==> src/rtl/apb_req_arbiter.sv <==
// apb_req_arbiter: round-robin sharing of one APB master transfer port among
// NUM_REQ requesters. One transfer in flight at a time. Completion is observed on
// the APB bus, and a watchdog forces an error response if a transfer stalls.
module apb_req_arbiter #(
  parameter int unsigned NUM_REQ = 2,
  parameter int unsigned TIMEOUT = 16
) (
  input  logic                   PCLK,
  input  logic                   PRESETn,
  input  logic [NUM_REQ-1:0]     req_valid,
  input  logic [NUM_REQ-1:0]     req_write,
  input  logic [NUM_REQ*32-1:0]  req_addr,
  input  logic [NUM_REQ*32-1:0]  req_wdata,
  input  logic [NUM_REQ*4-1:0]   req_strb,
  input  logic [NUM_REQ*3-1:0]   req_prot,
  output logic [NUM_REQ-1:0]     req_ready,
  output logic [NUM_REQ-1:0]     rsp_valid,
  output logic [31:0]            rsp_rdata,
  output logic                   rsp_err,
  output logic                   SWRITE,
  output logic [31:0]            SADDR,
  output logic [31:0]            SWDATA,
  output logic [3:0]             SSTRB,
  output logic [2:0]             SPROT,
  output logic                   transfer,
  input  logic                   PSEL,
  input  logic                   PENABLE,
  input  logic                   PREADY,
  input  logic                   PSLVERR,
  input  logic [31:0]            PRDATA,
  output logic                   timeout_flag
);

  localparam int unsigned IDX_W = (NUM_REQ > 2) ? 2 : 1;
  localparam int unsigned WD_W  = (TIMEOUT > 2) ? $clog2(TIMEOUT) : 1;

  typedef enum logic [1:0] {IDLE, ISSUE, WAIT, RESP} state_t;

  typedef struct packed {
    logic        write;
    logic [31:0] addr;
    logic [31:0] wdata;
    logic [3:0]  strb;
    logic [2:0]  prot;
  } cmd_t;

  state_t             state, state_n;
  logic [IDX_W-1:0]   rr, rr_n;
  logic [IDX_W-1:0]   gidx, gidx_n;
  logic [IDX_W-1:0]   gsel;
  logic               gfound;
  logic [IDX_W:0]     cand_sum;
  logic [IDX_W-1:0]   cand;
  logic [WD_W-1:0]    wd, wd_n;
  cmd_t               cmd, cmd_n, cmd_sel;
  logic               transfer_n;
  logic [NUM_REQ-1:0] rsp_valid_n;
  logic [31:0]        rdata_n;
  logic               err_n;
  logic               tflag_n;
  logic               done;

  assign done = PSEL & PENABLE & PREADY;

  // Round-robin search: first pending requester at or above rr, wrapping.
  always_comb begin
    gfound   = 1'b0;
    gsel     = '0;
    cand_sum = '0;
    cand     = '0;
    for (int unsigned k = 0; k < NUM_REQ; k++) begin
      cand_sum = {1'b0, rr} + (IDX_W+1)'(k);
      if (cand_sum >= (IDX_W+1)'(NUM_REQ)) cand_sum = cand_sum - (IDX_W+1)'(NUM_REQ);
      cand = cand_sum[IDX_W-1:0];
      if (!gfound && req_valid[cand]) begin
        gfound = 1'b1;
        gsel   = cand;
      end
    end
  end

  // Select the winning requester's command fields.
  always_comb begin
    cmd_sel = '0;
    for (int unsigned k = 0; k < NUM_REQ; k++) begin
      if (gsel == IDX_W'(k)) begin
        cmd_sel = {req_write[k], req_addr[32*k +: 32], req_wdata[32*k +: 32],
                   req_strb[4*k +: 4], req_prot[3*k +: 3]};
      end
    end
  end

  // Acceptance is combinational in IDLE; held low while reset is asserted.
  always_comb begin
    req_ready = '0;
    if (PRESETn && (state == IDLE) && gfound) req_ready = NUM_REQ'(1) << gsel;
  end

  // Next-state and registered-output next values.
  always_comb begin
    state_n     = state;
    rr_n        = rr;
    gidx_n      = gidx;
    wd_n        = wd;
    cmd_n       = cmd;
    transfer_n  = 1'b0;
    rsp_valid_n = '0;
    rdata_n     = rsp_rdata;
    err_n       = rsp_err;
    tflag_n     = timeout_flag;
    case (state)
      IDLE: begin
        if (gfound) begin
          cmd_n      = cmd_sel;
          gidx_n     = gsel;
          rr_n       = (gsel == IDX_W'(NUM_REQ-1)) ? '0 : gsel + 1'b1;
          transfer_n = 1'b1;
          state_n    = ISSUE;
        end
      end
      ISSUE: begin
        wd_n    = '0;
        state_n = WAIT;
      end
      WAIT: begin
        if (done) begin
          rsp_valid_n = NUM_REQ'(1) << gidx;
          rdata_n     = cmd.write ? 32'h0 : PRDATA;
          err_n       = PSLVERR;
          state_n     = RESP;
        end else if (wd == WD_W'(TIMEOUT-1)) begin
          rsp_valid_n = NUM_REQ'(1) << gidx;
          rdata_n     = 32'h0;
          err_n       = 1'b1;
          tflag_n     = 1'b1;
          state_n     = RESP;
        end else begin
          wd_n = wd + 1'b1;
        end
      end
      RESP: state_n = IDLE;
      default: state_n = IDLE;
    endcase
  end

  // State and output registers.
  always_ff @(posedge PCLK or negedge PRESETn) begin
    if (!PRESETn) begin
      state        <= IDLE;
      rr           <= '0;
      gidx         <= '0;
      wd           <= '0;
      cmd          <= '0;
      transfer     <= 1'b0;
      rsp_valid    <= '0;
      rsp_rdata    <= '0;
      rsp_err      <= 1'b0;
      timeout_flag <= 1'b0;
    end else begin
      state        <= state_n;
      rr           <= rr_n;
      gidx         <= gidx_n;
      wd           <= wd_n;
      cmd          <= cmd_n;
      transfer     <= transfer_n;
      rsp_valid    <= rsp_valid_n;
      rsp_rdata    <= rdata_n;
      rsp_err      <= err_n;
      timeout_flag <= tflag_n;
    end
  end

  assign SWRITE = cmd.write;
  assign SADDR  = cmd.addr;
  assign SWDATA = cmd.wdata;
  assign SSTRB  = cmd.strb;
  assign SPROT  = cmd.prot;

endmodule

==> config.mk <==
export PLATFORM = asap7
export DESIGN_NAME = apb_req_arbiter
export DESIGN_NICKNAME = d
export VERILOG_FILES = /design/src/rtl/apb_req_arbiter.sv
export SDC_FILE = /design/constraint.sdc
export NUM_CORES = 1
export LEC_CHECK = 0
export ABC_CLOCK_PERIOD_IN_PS = 290
export CORE_MARGIN = 0.5
export CORE_UTILIZATION = 39
export CORNER = TC
export DETAILED_ROUTE_END_ITERATION = 16
export DONT_BUFFER_PORTS = 1
export GPL_TIMING_DRIVEN = 0
export PLACE_DENSITY_LB_ADDON = 0.15
export SETUP_SLACK_MARGIN = 5.0
export SYNTH_ARGS = -nofsm -noshare
export SYNTH_HDL_FRONTEND = slang
export SYNTH_SLANG_ARGS = --single-unit
==> constraint.sdc <==
# times in ps, capacitances in fF
create_clock -name PCLK -period 290 [get_ports PCLK]
set_clock_uncertainty 20 [all_clocks]
set_input_delay 72.5 -clock PCLK [delete_from_list [all_inputs] [get_ports PCLK]]
set_output_delay 72.5 -clock PCLK [all_outputs]
set_load 0.5 [all_outputs]
After elaboration in Yosys (flattened, before gate mapping)
Cells that the tools add are included.
{ "word_totals": {"out_inout_bits": 111, "regBits": 117, "in_bits": 184} }
{ "op_classes": {"mux": 30, "bitwise_logic": 3, "n_addsub": 5, "order_cmp": 4, "shift": 2, "n_eq_ne": 8, "reduce_logical": 12} }
{ "op_table": {"columns": ["operator", "n"], "rows": [
  ["$mux W32", 3],
  ["$mux W72", 1],
  ["$mux W1", 15],
  ["$mux W2", 7],
  ["$mux W4", 2],
  ["$pmux W2 S4", 1],
  ["$pmux W4 S2", 1],
  ["$ne A2 B2 Y1 const B", 3],
  ["$reduce_and A2 Y1", 3],
  ["$reduce_and A3 Y1", 2],
  ["$add A4 B1 Y4 const B", 1],
  ["$eq A2 B2 Y1 const B", 2],
  ["$eq A4 B4 Y1 const B", 1],
  ["$lt A1 B2 Y1 const B", 2],
  ["$reduce_bool A2 Y1", 2],
  ["$shl A1 B1 Y2 const A", 2],
  ["$logic_and A1 B1 Y1", 3],
  ["$ne A3 B3 Y1 const B", 1],
  ["$add A1 B1 Y2 const B", 1],
  ["$and A1 B1 Y1", 2],
  ["$eq A2 B1 Y1 const B", 1],
  ["$ge A1 B2 Y1 const B", 1],
  ["$ge A2 B2 Y1 const B", 1],
  ["$logic_not A2 Y1", 1],
  ["other kinds (4)", 5]
]} }

Longest topological paths before layout
Gate-level depths: netlist of run 1.
{ "logic_depth": {"ltp_word": 10, "mapped_depth": 6, "ltp_nobuf": 3} }

Least setup slack after synthesis of run 1
No wires, ideal clock.
{ "synth_timing": {"path_kind": "register to output", "start": "reg state[1]", "end": "out req_ready[1]", "path_buffers": 3, "required_time_ps": 197.5, "arrival_ps": 208.1, "path_slack_ps": -10.6, "stages_incl_launch_ff": 7, "cell_sequence": "DFFASRHQNx1 -> BUFx6f -> AND2x4 -> OA211x2 -> BUFx12f -> BUFx12f -> AND2x2"} }
{ "synth_between": {"elab_chain_cells": 4} }
{ "synth_rtl": {"columns": ["item", "line_no", "source"], "rows": [
  ["from (decl)", "47", "state_t state, state_n;"],
  ["from (signal assigned)", "160", "state <= state_n;"],
  ["$logic_not A2 Y1", "96", "if (PRESETn && (state == IDLE) && gfound) req_ready = NUM_REQ'(1) << gsel;"],
  ["$logic_and A1 B1 Y1 (2 in a row)", "96", null],
  ["$mux W2", "96", null],
  ["to (decl)", "16", "output logic [NUM_REQ-1:0] req_ready,"]
]} }
No other way between the ends.

Worst setup path after layout of run 1
{ "layout_timing": {"start": "reg state[0]", "end": "out req_ready[1]"} }
Same word-level chain as after synthesis.

==> metrics.md, run 1 <==
| Metric | Value |
|---|---|
| Status | finished, violations left |
| Failing checks | hold timing, setup timing |
| Vias in the first global route | 5411 |
| GP Congestion | 0.553 |
| YS warnings | 1 |
| Num rows | 51 |
| Tmin final | 357 ps |
| Post-DP HPWL | 1240 um |
| Sequential share of the synthesized area | 59.0% |
| First-pass GRT wire length | 2750 um |
| Die area | 221 um2 |
| Final WL | 2070 um |
| WHS Path Cells | 2 |
| Critical path arrival | 264 ps |
| Final Cycle Share | 123% |
| Least-Margin Pin Slew | 263 ps |
| Final setup violating endpoints | 2 |
| Detailed-route DRC error count | 0 |
| Total clock sinks | 117 |
| Worst Hold Class | input pin to flip-flop |
| DR vias/cell | 6.75 |
| CP max FO | 3 |
| Root Driver | BUFx4 |
| Crit. End Element | output port |
| Clock latency on the worst-skew pair | 81 ps |
| Largest net degree at the start of global routing | 118 |
| Total GRT Usage | 9.79% |
| Final WS setup | -67.0 ps |
| Commonest non-fill, non-tap cell in the layout | BUFx2 |
| Drt first pass iters | 5 |
| Peak Freq | 2800 MHz |
| H-tree levels | 4 |
| Slew Limit Headroom | 18.0% |
| Vias | 6491 |
| R2R depth | 6 |
| WL per Instance | 2.15 um |
| Clock tree buffer depth | 2 |
| Crit Path Class | flip-flop to output port |
| Antenna viol nets, final | 0 |
| Die H | 14.9 um |
| Num ports | 295 |
| Die Width | 14.9 um |
| RSZ-0062 raised after global routing | true |
| Most frequent cells in the layout | BUFx2 (307), DFFASRHQNx1 (117), TIEHIx1 (117), INVx1 (117), AO222x2 (72) |
| Post-synthesis cell count | 413 |
| Pleak | 74.2 nW |
| Buffers on Ports | 0 |
| Flops & latches, synth | 117 |
| DRT iter0 DRCs | 214 |
| Power Dens Cells | 20500 nW/um2 |
| Layout area overhead | 46.6% |
| Initial core utilization | 39.5% |
| Max-cap violations | 0 |
| Core Footprint | 190 um2 |
| Worst reg2reg path startpoint | state[0] |
| Fin Hold WS | -1.67 ps |
| Multi-input logic area | 21.4 um2 |
| Post-Syn Area per Cell | 0.182 um2 |
| ANT cells | 0 |
| Critical Path Source Type | flip-flop |
| Remaining Overflow, GRT | 0 |
| Layout fillers | 813 |
| Final hold violation count | 28 |
| Share of cells above drive strength 1 | 52.1% |
| Worst path required time | 198 ps |
| Mapped Area | 75.2 um2 |
| Synth cell types | 27 |
| Worst setup path start | state[0] |
| Max Slew Vio Count | 0 |
| HP Start | req_addr[38] |
| Net count, final | 1031 |
| Storage cell area | 44.4 um2 |
| CTS tree | built |
| Clock slew at reported path FFs | 14 ps |
| Post-route core utilization | 57.9% |
| Maximum vdd drop | 6.21 mV |
| Num CTS Buffers | 17 |
-- routing by layer --
metal	up-vias	wire length, um	track usage, %
M1	2244	-	-
M3	725	998	18.3
M5	0	103	3.41
M4	151	303	5.77
M7	-	0	0
M6	0	0	0
M2	3371	661	21.1
-- Yosys cell counts --
master | instances | area share [%]
NOR2x1 | 6 | 0.70
OR3x1 | 2 | 0.23
BUFx12f | 7 | 2.4
NAND3x1 | 1 | 0.21
AOI211x1 | 1 | 0.23
AND5x1 | 1 | 0.16
NAND2x1 | 3 | 0.35
AND3x1 | 1 | 0.12
AND2x2 | 3 | 0.35
TIEHIx1 | 1 | 0.058
BUFx6f | 9 | 1.7
OR4x1 | 4 | 0.54
OA211x2 | 4 | 0.62
AOI22x1 | 1 | 0.19
XOR2x2 | 1 | 0.21
AO22x1 | 32 | 5.6
AO211x2 | 1 | 0.31
AO31x2 | 1 | 0.31
AND4x1 | 1 | 0.14
DFFASRHQNx1 | 117 | 59
OAI21x1 | 1 | 0.16
AO222x2 | 72 | 17
INVx1 | 118 | 6.9
OA21x2 | 1 | 0.14
AO21x1 | 7 | 0.81
AND2x4 | 1 | 0.19
BUFx2 | 16 | 1.6
-- kinds of logic after synthesis --
group | share of synthesized area (%)
AND/OR/NAND/NOR | 2.99
flip-flops | 59.0
buffers and inverters | 12.6
other | 0.0582
XOR/XNOR | 0.213
AO/OA/AOI/OAI | 25.1
-- layout make-up --
type / instances / share of cell area (%)
repair buffers: 301 / 20.1
tie cells: 117 / 4.65
plain buffers: 30 / 3.67
multi-input cells: 145 / 19.4
flip-flops and latches: 117 / 40.3
clock inverters: 10 / 0.781
clock buffers: 22 / 3.72
well taps: 102 / 2.70
inverters: 118 / 4.70
-- path summary, 6_finish.rpt --
check	end	slack (ps)
worst max-delay path	req_ready[1]	-67
worst min-delay path	SADDR[6]	-2
worst max register to register	SWDATA[3]	0.6
worst min register to register	rsp_valid[1]	34
max in group asynchronous	SPROT[0]	144
min in group asynchronous	rsp_rdata[17]	5
-- where the power goes --
part | total (mW) | internal, mW | switching, mW
registers | 0.856 | 0.776 | 0.0800
logic | 0.890 | 0.474 | 0.416
clock network | 0.512 | 0.303 | 0.208
total | 2.26 | 1.55 | 0.704
-- state kept, by name, indices dropped and copies added (netlist names) --
register and count:
SADDR 32, SPROT 3, SSTRB 4, SWDATA 32, SWRITE 1, gidx 1, rr 1, rsp_err 1
rsp_rdata 32, rsp_valid 2, state 2, timeout_flag 1, transfer 1, wd 4
-- what timing repair did --
action                                 in CTS  in global routing
cloned                                      0                  0
setup endpoints to repair                   2                 84
pin swaps                                   2                  2
hold buffers                              134                161
endpoints found under the hold margin     222                105
setup buffers                               5                  1
-- worst max-delay path, cell delays in order (launching register included) --
cell,delay (ps)
DFFASRHQNx1,60
BUFx6f,22
AND2x4,19
OA211x2,43
BUFx12f,21
AND2x4,17
-- through the flow --
stage | worst slack, ps | setup TNS, ps | total power [mW] | area (um2) | cells
floorplan | -7.41 | -7.41 | 1.54 | 80.3 | 529
finish | -67.0 | -131 | 2.26 | 110 | 962
CTS | -85.1 | -740 | 2.22 | 98.7 | 802
detailed placement | -16.1 | -20.9 | 1.65 | 83.3 | 631
global placement | -15.8 | -18.5 | 1.64 | 83.3 | 631
global route | -78.5 | -316 | 2.33 | 110 | 962
Power figures use the tool's default switching activity.
==> run 2: changes to the inputs <==
--- a/config.mk
+++ b/config.mk
@@ -5,9 +5,10 @@
 export SDC_FILE = /design/constraint.sdc
 export NUM_CORES = 1
 export LEC_CHECK = 0
-export ABC_CLOCK_PERIOD_IN_PS = 290
+export ABC_CLOCK_PERIOD_IN_PS = 440
+export CORE_ASPECT_RATIO = 1.5
 export CORE_MARGIN = 0.5
-export CORE_UTILIZATION = 39
+export CORE_UTILIZATION = 50
 export CORNER = TC
 export DETAILED_ROUTE_END_ITERATION = 16
 export DONT_BUFFER_PORTS = 1
==> constraint.sdc (replaced) <==
# times in ps, capacitances in fF
create_clock -name PCLK -period 440 [get_ports PCLK]
set_clock_uncertainty 20 [all_clocks]
set_input_delay 110 -clock PCLK [delete_from_list [all_inputs] [get_ports PCLK]]
set_output_delay 110 -clock PCLK [all_outputs]
set_load 0.5 [all_outputs]
==> metrics.md, run 2 (synthesized netlist as in run 1, its figures left out) <==
| Metric | Value |
|---|---|
| Status | finished, final reports clean |
| Most frequent cells in the layout | INVx1 (118), DFFASRHQNx1 (117), TIEHIx1 (117), AO222x2 (72), AO22x1 (32) |
| Max-cap violations | 0 |
| Vias in the first global route | 4900 |
| Crit path buffers/inverters | 3 |
| H-tree levels | 4 |
| CTS tree | built |
| Die Width | 11.0 um |
| First-pass GRT wire length | 2420 um |
| Most Frequent Cell on Critical Path | BUFx12f |
| CP max FO | 10 |
| Core Footprint | 148 um2 |
| Die area | 176 um2 |
| Peak Freq | 2390 MHz |
| Commonest non-fill, non-tap cell in the layout | INVx1 |
| Initial core utilization | 50.9% |
| RSZ-0062 raised after global routing | false |
| Largest net degree at the start of global routing | 118 |
| Post-route core utilization | 60.3% |
| Setup total negative slack | 0 ps |
| Worst path required time | 310 ps |
| GR Util M3 | 21.1% |
| Power Dens Cells | 16100 nW/um2 |
| Reg2reg setup slack | 137 ps |
| Num CTS Buffers | 17 |
| Critical Path Source Type | flip-flop |
| Worst path slowest cell | DFFASRHQNx1 |
| Total GRT Usage | 10.8% |
| Least-Margin Pin Slew | 202 ps |
| Crit-path max cell delay | 59 ps |
| Remaining Overflow, GRT | 0 |
| Clock tree buffer depth | 2 |
| Worst Hold Class | input pin to flip-flop |
| Crit path max-delay family | buffers and inverters |
| R2R depth | 7 |
| Hold EP | rsp_rdata[29] |
| Clock latency on the worst-skew pair | 82 ps |
| Routed wl M3 | 760 um |
| Fin cells | 675 |
| Clock slew at reported path FFs | 16 ps |
| M4 Wirelength | 215 um |
| Max Slew Vio Count | 0 |
| Detailed-route DRC error count | 0 |
| Crit. End Element | output port |
| Maximum vdd drop | 5.29 mV |
| Critical path depth | 6 |
| Worst reg2reg path startpoint | state[0] |
| Crit Path Class | flip-flop to output port |
| HP Start | PRDATA[29] |
| ANT cells | 0 |
| RR Endpoint | SSTRB[3] |
| Buffers on Ports | 0 |
| DRT iter0 DRCs | 153 |
| Worst path cell trace | BUFx6f, AND2x4, OA211x2, BUFx12f, BUFx12f, AND2x2 |
| Final Cycle Share | 95.1% |
| Post-DP HPWL | 1220 um |
| Final setup violating endpoints | 0 |
| DR vias/cell | 7.33 |
| GP Congestion | 0.578 |
| Grt peak-use layer | M2 |
| Net count, final | 736 |
| WL M2 | 486 um |
| Num rows | 55 |
| Share of cells above drive strength 1 | 26.9% |
| Pleak | 54.1 nW |
| Drt first pass iters | 4 |
| Num ports | 295 |
| Inst Count DP | 639 |
| Vias | 4948 |
| WL per Instance | 2.38 um |
| Global-route track usage on M4 | 5.34% |
| WHS Path Cells | 1 |
| Antenna viol nets, final | 0 |
| M2 Track Usage GR | 21.3% |
| Critical path arrival | 288 ps |
| Layout area overhead | 18.4% |
| Root Driver | BUFx4 |
| Tmin final | 418 ps |
| Final WL | 1600 um |
| Slew Limit Headroom | 37.0% |
| Die H | 16.0 um |
| Total clock sinks | 117 |
| Final hold violation count | 0 |
==> run 2: metrics by stage <==
step                      hold WS [ps]  setup WS, ps  instance area, um2  power, mW
after floorplan                   35.2          97.0                80.2       1.01
after global placement            37.1          91.6                83.4       1.08
after detailed placement          39.3          91.7                83.4       1.08
after CTS                         8.73          5.68                88.7       1.44
after global routing              5.29          11.2                89.0       1.48
final                             9.55          21.7                89.0       1.43
==> run 2: what timing repair did <==
action,in CTS,in global routing
setup endpoints to repair,0,1
hold buffers,1,0
hold endpoints to repair,117,0
setup buffers,0,3
==> run 2: final cells by class <==
type	instances	area, um2
fill	735	58.6
sequential	117	44.4
multi-input combinational	145	21.3
inverter	118	5.16
tie	117	5.12
buffer	32	4.32
clock buffer	23	4.30
tap	110	3.21
clock inverter	9	0.802
timing repair buffer	4	0.437
==> run 2: worst max path at each step <==
stage / start / end
finish: state[0] / req_ready[1]
global route: state[0] / req_ready[1]
CTS: state[1] / req_ready[1]
detailed placement: req_valid[0] / req_ready[1]
global placement: req_valid[0] / req_ready[1]
floorplan: req_valid[0] / req_ready[1]
==> run 2: power by group <==
part	switching (mW)	internal, mW
logic	0.251	0.276
clock network	0.136	0.209
registers	0.0518	0.511
==> run 2: per-layer routing <==
layer / part of all wire, % / up-vias
M1: - / 1654
M2: 30 / 2634
M3: 47 / 489
M4: 13 / 171
M5: 8.9 / 0
M6: 0 / 0
M7: 0 / -
==> run 3: changes to the inputs <==
--- a/config.mk
+++ b/config.mk
@@ -10,9 +10,11 @@
 export CORE_MARGIN = 0.5
 export CORE_UTILIZATION = 50
 export CORNER = TC
+export CTS_CLUSTER_SIZE = 14
 export DETAILED_ROUTE_END_ITERATION = 16
 export DONT_BUFFER_PORTS = 1
 export GPL_TIMING_DRIVEN = 0
+export MAX_ROUTING_LAYER = M5
 export PLACE_DENSITY_LB_ADDON = 0.15
 export SETUP_SLACK_MARGIN = 5.0
 export SYNTH_ARGS = -nofsm -noshare
==> metrics.md, run 3 (synthesized netlist as in run 1, its figures left out) <==
| Metric | Value |
|---|---|
| P_int | 996 uW |
| Most frequent cells in the layout | INVx1 (118), DFFASRHQNx1 (117), TIEHIx1 (117), AO222x2 (72), AO22x1 (32) |
| Drt first pass iters | 4 |
| Clock Power Share | 24.0% |
| Share of cells above drive strength 1 | 26.9% |
| Worst path slowest cell | DFFASRHQNx1 |
| Detailed-route DRC error count | 0 |
| CTS tree | built |
| Maximum vdd drop | 5.30 mV |
| DR vias/cell | 7.37 |
| Total clock sinks | 117 |
| Worst path required time | 310 ps |
| Final WS setup | 21.7 ps |
| Slew Limit Headroom | 42.6% |
| Pwr Total | 1.43 mW |
| Root Driver | BUFx4 |
| Post-route core utilization | 60.3% |
| Num ports | 295 |
| Tmin final | 418 ps |
| Psw | 439 uW |
| Clock latency on the worst-skew pair | 82 ps |
| Core Footprint | 148 um2 |
| Vias | 4972 |
| GP Congestion | 0.634 |
| Commonest non-fill, non-tap cell in the layout | INVx1 |
| CP max FO | 10 |
| Pleak | 54.1 nW |
| Net count, final | 736 |
| Num rows | 55 |
| Crit Path Class | flip-flop to output port |
| Buffers on Ports | 0 |
| Die area | 176 um2 |
| Initial core utilization | 50.9% |
| Gate power share | 36.7% |
| Status | finished, final reports clean |
| Layout area overhead | 18.4% |
| Clock slew at reported path FFs | 15 ps |
| Final Cycle Share | 95.1% |
| Cell Area, Placed | 83.4 um2 |
| H-tree levels | 4 |
| Clock tree buffer depth | 2 |
| Power Dens Cells | 16100 nW/um2 |
| Num CTS Buffers | 17 |
| First-pass GRT wire length | 2450 um |
| Most Frequent Cell on Critical Path | BUFx12f |
| Critical path arrival | 288 ps |
| Part of the power in registers | 39.2% |
| ANT cells | 0 |
| DRT iter0 DRCs | 143 |
| WL per Instance | 2.39 um |
| RSZ-0062 raised after global routing | false |
| Worst Hold Class | input pin to flip-flop |
| Least-Margin Pin Slew | 184 ps |
| Critical Path Source Type | flip-flop |
| Antenna viol nets, final | 0 |
| Die H | 16.0 um |
| Final WL | 1610 um |
| Post-DP HPWL | 1220 um |
| Peak Freq | 2390 MHz |
| Setup total negative slack | 0 ps |
| Max-cap violations | 0 |
| Switching Share | 30.6% |
| Crit-path max cell delay | 59 ps |
| Final hold violation count | 0 |
| Remaining Overflow, GRT | 0 |
| Die Width | 11.0 um |
| Vias in the first global route | 4847 |
| Worst path cell trace | BUFx6f, AND2x4, OA211x2, BUFx12f, BUFx12f, AND2x2 |
| Max Slew Vio Count | 0 |
| Total GRT Usage | 14.1% |
| Largest net degree at the start of global routing | 118 |
| Setup WS pre-CTS | 91.6 ps |
| Crit. End Element | output port |
| Post-Layout Inst Area | 89.0 um2 |
| Final setup violating endpoints | 0 |
-- run 3: power by group through the flow --
stage / Clock [mW] / Combinational, mW / Sequential (mW)
after floorplan: 0 / 0.452 / 0.562
after global placement: 0 / 0.508 / 0.567
after detailed placement: 0 / 0.514 / 0.569
after CTS: 0.349 / 0.523 / 0.564
after global routing: 0.359 / 0.551 / 0.569
final: 0.345 / 0.527 / 0.563
-- run 3: area by class of cell --
type	count	area (um2)
Fill cell	738	58.6
Clock buffer	23	4.30
Timing Repair Buffer	4	0.437
Tap cell	110	3.21
Clock inverter	9	0.802
Buffer	32	4.32
Sequential cell	117	44.4
Inverter	118	5.16
Tie cell	117	5.12
Multi-Input combinational cell	145	21.3
-- run 3: per-stage QoR --
stage,instances,hold WS (ps)
3_3_place_gp,639,37.1
6_report,675,10.1
5_1_grt,675,5.28
4_1_cts,672,8.68
2_1_floorplan,529,35.2
3_5_place_dp,639,39.3
-- run 3: repair_timing --
item | CTS | global route
endpoints found under the setup margin | 0 | 1
setup buffers | 0 | 3
hold endpoints to repair | 117 | 0
hold buffers | 1 | 0
-- run 3: critical path: cells and delay by family (launching register included) --
| family | cells | cell delay, ps |
|---|---|---|
| flip-flops | 1 | 59 |
| buffers and inverters | 3 | 62 |
| AND/OR/NAND/NOR | 2 | 39 |
| AO/OA/AOI/OAI | 1 | 43 |
-- run 3: routing by layer --
layer	GRT usage [%]	routed length (um)	up-vias
M7	-	0	-
M6	-	0	0
M5	6.15	143	0
M4	5.25	210	171
M3	21.1	761	490
M2	21.4	497	2657
M1	-	-	1654
-- run 3: worst paths after layout --
path	from	to	slack (ps)	depth (start not counted)
max reg2reg	state[0]	SSTRB[3]	137	7
min in group asynchronous	PRESETn	rsp_rdata[14]	20	1
max in group asynchronous	PRESETn	SSTRB[3]	315	1
min reg2reg	gidx	rsp_valid[1]	36	1
min	PRDATA[29]	rsp_rdata[29]	10	1
max	state[0]	req_ready[1]	22	6
